File: src/rtl/uart_tx_pkg.sv
// rtl/uart_tx_pkg.sv - shared FSM states and line levels for uart_tx_frame (BREAK state under UART_TX_BREAK_EN)
package uart_tx_pkg;

  typedef enum logic [2:0] {
    IDLE   = 3'd0,
    START  = 3'd1,
    DATA   = 3'd2,
    PARITY = 3'd3,
    STOP_1 = 3'd4,
    STOP_2 = 3'd5
`ifdef UART_TX_BREAK_EN
    ,
    BREAK  = 3'd6
`endif
  } tx_state_e;

  localparam logic START_BIT = 1'b0;
  localparam logic STOP_BIT  = 1'b1;

endpackage

File: src/rtl/uart_tx_shifter.sv
// rtl/uart_tx_shifter.sv - data shift register, data bit counter and parity for uart_tx_frame
module uart_tx_shifter #(
  parameter int DATA_WIDTH = 8
) (
  input  logic                  CLK,
  input  logic                  RST,
  input  logic                  load,
  input  logic                  shift,
  input  logic [DATA_WIDTH-1:0] p_data,
  output logic                  ser,
  output logic                  parity,
  output logic                  done
);

  localparam int CW = $clog2(DATA_WIDTH);
  localparam logic [CW-1:0] LAST = CW'(DATA_WIDTH - 1);

  logic [DATA_WIDTH-1:0] sh_q;
  logic [CW-1:0]         cnt_q;
  logic                  par_q;

  // Capture the word on load; each shift exposes the next data bit and advances the counter
  always_ff @(posedge CLK or negedge RST) begin
    if (!RST) begin
      sh_q  <= '0;
      cnt_q <= '0;
      par_q <= 1'b0;
    end else if (load) begin
      sh_q  <= p_data;
      cnt_q <= '0;
      par_q <= ^p_data;
    end else if (shift) begin
      sh_q <= {1'b0, sh_q[DATA_WIDTH-1:1]};
      if (cnt_q != LAST) begin
        cnt_q <= cnt_q + 1'b1;
      end
    end else if (done) begin
      // The last data bit is on the line and no shift is requested: the FSM is leaving DATA
      cnt_q <= '0;
    end
  end

  // ser is the data bit the line will carry after this edge
  assign ser    = shift ? sh_q[1] : sh_q[0];
  assign parity = par_q;
  assign done   = (cnt_q == LAST);

endmodule

File: src/rtl/uart_tx_frame.sv
// rtl/uart_tx_frame.sv - UART frame transmitter, one bit per clock; UART_TX_BREAK_EN adds BRK input and BREAK state
module uart_tx_frame
  import uart_tx_pkg::*;
#(
  parameter int   DATA_WIDTH = 8,
  parameter logic IDLE_LEVEL = STOP_BIT
) (
  input  logic                  CLK,
  input  logic                  RST,
  input  logic [DATA_WIDTH-1:0] P_DATA,
  input  logic                  DATA_VALID,
  input  logic                  PAR_EN,
  input  logic                  PAR_TYP,
  input  logic                  STOP2,
`ifdef UART_TX_BREAK_EN
  input  logic                  BRK,
`endif
  output logic                  TX_OUT,
  output logic                  BUSY
);

  tx_state_e state_q, state_d;
  logic      tx_d;
  logic      load, shift;
  logic      ser, par, done;
  logic      par_en_q, par_typ_q, stop2_q;

  uart_tx_shifter #(.DATA_WIDTH(DATA_WIDTH)) u_shifter (
    .CLK    (CLK),
    .RST    (RST),
    .load   (load),
    .shift  (shift),
    .p_data (P_DATA),
    .ser    (ser),
    .parity (par),
    .done   (done)
  );

  // Next state, next line level and shifter controls; the line level is chosen for the cycle after the edge
  always_comb begin
    state_d = state_q;
    tx_d    = IDLE_LEVEL;
    load    = 1'b0;
    shift   = 1'b0;
    case (state_q)
      IDLE: begin
`ifdef UART_TX_BREAK_EN
        if (BRK) begin
          state_d = BREAK;
          tx_d    = ~IDLE_LEVEL;
        end else
`endif
        if (DATA_VALID) begin
          state_d = START;
          tx_d    = START_BIT;
          load    = 1'b1;
        end
      end
      START: begin
        state_d = DATA;
        tx_d    = ser;
      end
      DATA: begin
        if (!done) begin
          shift = 1'b1;
          tx_d  = ser;
        end else if (par_en_q) begin
          state_d = PARITY;
          tx_d    = par ^ par_typ_q;
        end else begin
          state_d = STOP_1;
        end
      end
      PARITY: begin
        state_d = STOP_1;
      end
      STOP_1: begin
        if (stop2_q) begin
          state_d = STOP_2;
        end else if (DATA_VALID) begin
          state_d = START;
          tx_d    = START_BIT;
          load    = 1'b1;
        end else begin
          state_d = IDLE;
        end
      end
      STOP_2: begin
        if (DATA_VALID) begin
          state_d = START;
          tx_d    = START_BIT;
          load    = 1'b1;
        end else begin
          state_d = IDLE;
        end
      end
`ifdef UART_TX_BREAK_EN
      BREAK: begin
        // STOP_2 is always a single final stop cycle, so it doubles as the post-break stop
        if (BRK) begin
          tx_d = ~IDLE_LEVEL;
        end else begin
          state_d = STOP_2;
        end
      end
`endif
      default: begin
        state_d = IDLE;
      end
    endcase
  end

  // State, registered serial line and the frame configuration captured at acceptance
  always_ff @(posedge CLK or negedge RST) begin
    if (!RST) begin
      state_q   <= IDLE;
      TX_OUT    <= IDLE_LEVEL;
      par_en_q  <= 1'b0;
      par_typ_q <= 1'b0;
      stop2_q   <= 1'b0;
    end else begin
      state_q <= state_d;
      TX_OUT  <= tx_d;
      if (load) begin
        par_en_q  <= PAR_EN;
        par_typ_q <= PAR_TYP;
        stop2_q   <= STOP2;
      end
    end
  end

  assign BUSY = (state_q != IDLE);

endmodule
File: config.mk
export PLATFORM = ihp-sg13g2
export DESIGN_NAME = uart_tx_frame
export DESIGN_NICKNAME = d
export VERILOG_FILES = /design/src/rtl/uart_tx_pkg.sv /design/src/rtl/uart_tx_shifter.sv /design/src/rtl/uart_tx_frame.sv
export SDC_FILE = /design/constraint.sdc
export NUM_CORES = 1
export LEC_CHECK = 0
export ABC_AREA = 1
export BUFFER_PORTS_ARGS = -buffer_cell sg13g2_buf_2
export CAP_MARGIN = 10
export CORE_MARGIN = 20
export CORE_UTILIZATION = 24
export CTS_CLUSTER_SIZE = 6
export DETAILED_ROUTE_END_ITERATION = 10
export GPL_TIMING_DRIVEN = 0
export MAX_ROUTING_LAYER = Metal4
export PLACE_DENSITY_LB_ADDON = 0.1
export SLEW_MARGIN = 5
export SYNTH_ARGS = -nofsm -noshare
export SYNTH_HDL_FRONTEND = slang
export SYNTH_SLANG_ARGS = --single-unit
File: constraint.sdc
create_clock -name CLK -period 1.1 [get_ports CLK]
set_input_delay 0.165 -clock CLK [delete_from_list [all_inputs] [get_ports CLK]]
set_output_delay 0.165 -clock CLK [all_outputs]
set_load 0.02 [all_outputs]
==> results.toml <==
[status]
status = "completed"

[die]
ios = 16
core_area_um2 = 8010
die_w_um = 132
die_area_um2 = 17500
rows = 23
well_tap_count = 0
die_h_um = 132
start_util_pct = 25.6

[yosys]
syn_nets = 154
synth.top_cells.by_area = "dfrbpq_1 (45%), nand2_1 (10%), nor2_1 (5.3%)"
synth-seq-cells = 19
ys_types = 24
syn_avg_cell_area_um2 = 14.6
synthCells = 140
netlist_area_um2 = 2050
yosysWarnings = 1
ys_seq_area_share_pct = 45.4
synth_top_area_share_pct = 45.4
yosys.area.top_type = "dfrbpq_1"

[route]
drtPass1Iterations = 4
drt-initial-drc-count = 37
routed_wl_mm = 3.74
drcViolationCount = 0
vias = 903
viasPerCell = 5.41
drtAntennaViolNets = 0
wl_per_cell_um = 22.4

[sta]
period_share_pct = 92.1
final_max_slew_viol_count = 0
rsz0062_at_grt = "no"
setup_viol = 0
finalSetupTns_ps = 0
relSlewSlack_pct = 90.3
min_period_ps = 1010
drv_fanout = 0
hold_viol_final = 0
worst_pin_slew_ps = 243
max_clock_freq_mhz = 987
fin_skew_ps = 3.75

[cells_and_area]
drive_above_1_share_pct = 28.7
num_antenna_cells = 0
area_growth_pct = 13.6
nNetsFinal = 182
layout.cells.non_filler = 167

[global_route]
grt_start_max_net_pins = 9
grt_pass1_wl_mm = 6.22
antenna_found_initial = 0
grt_pass1_vias = 1034
use_metal3_pct = 5.58
grt_overflow = 0
grt.metal2_usage_pct = 7.88
top_usage_layer = "Metal2"
grtUsagemetal4_pct = 0
gr-usage-all-layers_pct = 4.60

[setup_path]
cp.required_ps = 1160
path_class = "flip-flop to flip-flop"
crit_arrival_ps = 1080
reg2reg_slack_ps = 90
r2r_cells = 9
worstSetupEndpointType = "flip-flop"
worstPathMaxFanout = 8
start_kind = "flip-flop"

[clock_network]
cts-buffers-inserted = 5
clock_sinks = 19
clock_latency_ps = 190
cts-root-buf = "buf_4"
post_cts.repair.setup_buffers = 0
clkTransAtPathRegs_ps = 40
cts_max_level = 2
clockBufferDepth = 2
tritoncts = "done"

[hold_path]
min_delay_path_depth = 3
hp-class = "input pin to flip-flop"

[placed_design]
numPlacedInstances = 161
place.port_buffers = 15
hpwl_mm = 3.04
routabilityCongestion = 0.609

[power]
peakVddDrop_uv = 10300
leakagePower_nw = 363
powerDensity_nw_per_um2 = 1290

[flow_run]
maxCapViolations = 0
## synthesized netlist by cell type
library cell   n
nand2_1       29
nor3_2         1
a21oi_2        4
a22oi_1        1
xnor2_1        5
a21oi_1       10
buf_4          1
nor2_2         7
inv_4          1
nor2b_2        1
dfrbpq_1      19
xor2_1         5
buf_8          2
inv_2          1
nor2_1        15
nor3_1         1
nor2b_1        2
inv_8          1
nand3_1        7
nor4_1         1
nand2b_1       1
o21ai_1        6
inv_1         15
nand2_2        4
## report_power, final
part           switching [W]  internal [W]
clock network       0.000167      0.000170
logic               0.000639      0.000500
registers           0.000115       0.00141
## flip-flops by register name, indices dropped and copies added, names as in the netlist
register,count
TX_OUT,1
u_shifter.cnt_q,3
par_en_q,1
u_shifter.sh_q,8
stop2_q,1
par_typ_q,1
state_q,3
u_shifter.parity,1
## per-layer routing
metal	wire (um)	vias to the layer above
Metal4	8	0
Metal2	1950	382
Metal5	0	-
Metal1	-	517
Metal3	1780	4
## logic make-up after synthesis
family	count (synthesis)	synth area share, %
and+or+nand+nor	69	28.3
DFF	19	45.4
buffers and inverters	21	8.77
AOI/OAI and AO/OA	21	10.5
xor gates and xnor gates	10	7.09
## path summary, 6_finish.rpt
path                                                  endpoint                   start
min in group asynchronous       u_shifter.cnt_q[2]$_DFFE_PN0P_                     RST
max in group asynchronous                     TX_OUT$_DFF_PN1_                     RST
worst max-delay path                       stop2_q$_DFFE_PN0P_  state_q[2]$_DFFE_PN0P_
worst min register to register           par_typ_q$_DFFE_PN0P_   par_typ_q$_DFFE_PN0P_
worst min-delay path                      par_en_q$_DFFE_PN0P_                  PAR_EN
worst max register to register             stop2_q$_DFFE_PN0P_  state_q[2]$_DFFE_PN0P_
## through the flow
stage | util [%] | hold slack, ps | instance area [um^2] | setup slack, ps | power (W)
floorplan | - | 262 | 2050 | 274 | 0.00237
detailed placement | 27.8 | 298 | 2230 | -40.6 | 0.00266
global route | 29.0 | 135 | 2330 | 3.27 | 0.00322
CTS | 28.8 | 139 | 2310 | 26.6 | 0.00301
finish | 29.0 | 147 | 2330 | 87.0 | 0.00300
global placement | 27.3 | 287 | 2180 | 146 | 0.00263
## worst max-delay path: stages, from the launching register on
cell and delay (ps):
dfrbpq_2 210, inv_2 40, nor2_2 40, nand2_1 60, nand2_2 80, nor2_2 90
buf_4 130, buf_2 130, nand2_1 70, o21ai_1 40
## placed cells by master, fill, tap and decap left out, drive strengths merged
| cell type | instances |
|---|---|
| a21oi | 14 |
| a22oi | 1 |
| buf | 29 |
| dfrbpq | 19 |
| inv | 19 |
| nand2 | 33 |
| nand2b | 1 |
| nand3 | 7 |
| nor2 | 22 |
| nor2b | 3 |
| nor3 | 2 |
| nor4 | 1 |
| o21ai | 6 |
| xnor2 | 5 |
| xor2 | 5 |
## final cells by class
| cell class | count | area (um^2) |
|---|---|---|
| sequential | 19 | 934 |
| buffer | 3 | 61.7 |
| multi-input combinational | 100 | 938 |
| timing repair buffer | 21 | 196 |
| clock inverter | 1 | 5.44 |
| inverter | 18 | 118 |
| clock buffer | 5 | 72.6 |
| fill | 561 | 5690 |
## what timing repair did
item,4_1_cts,5_1_grt
resized for setup,3,4
setup endpoints to repair,14,14
hold buffers,0,0
Note: power is estimated with default switching activity, not from simulation.
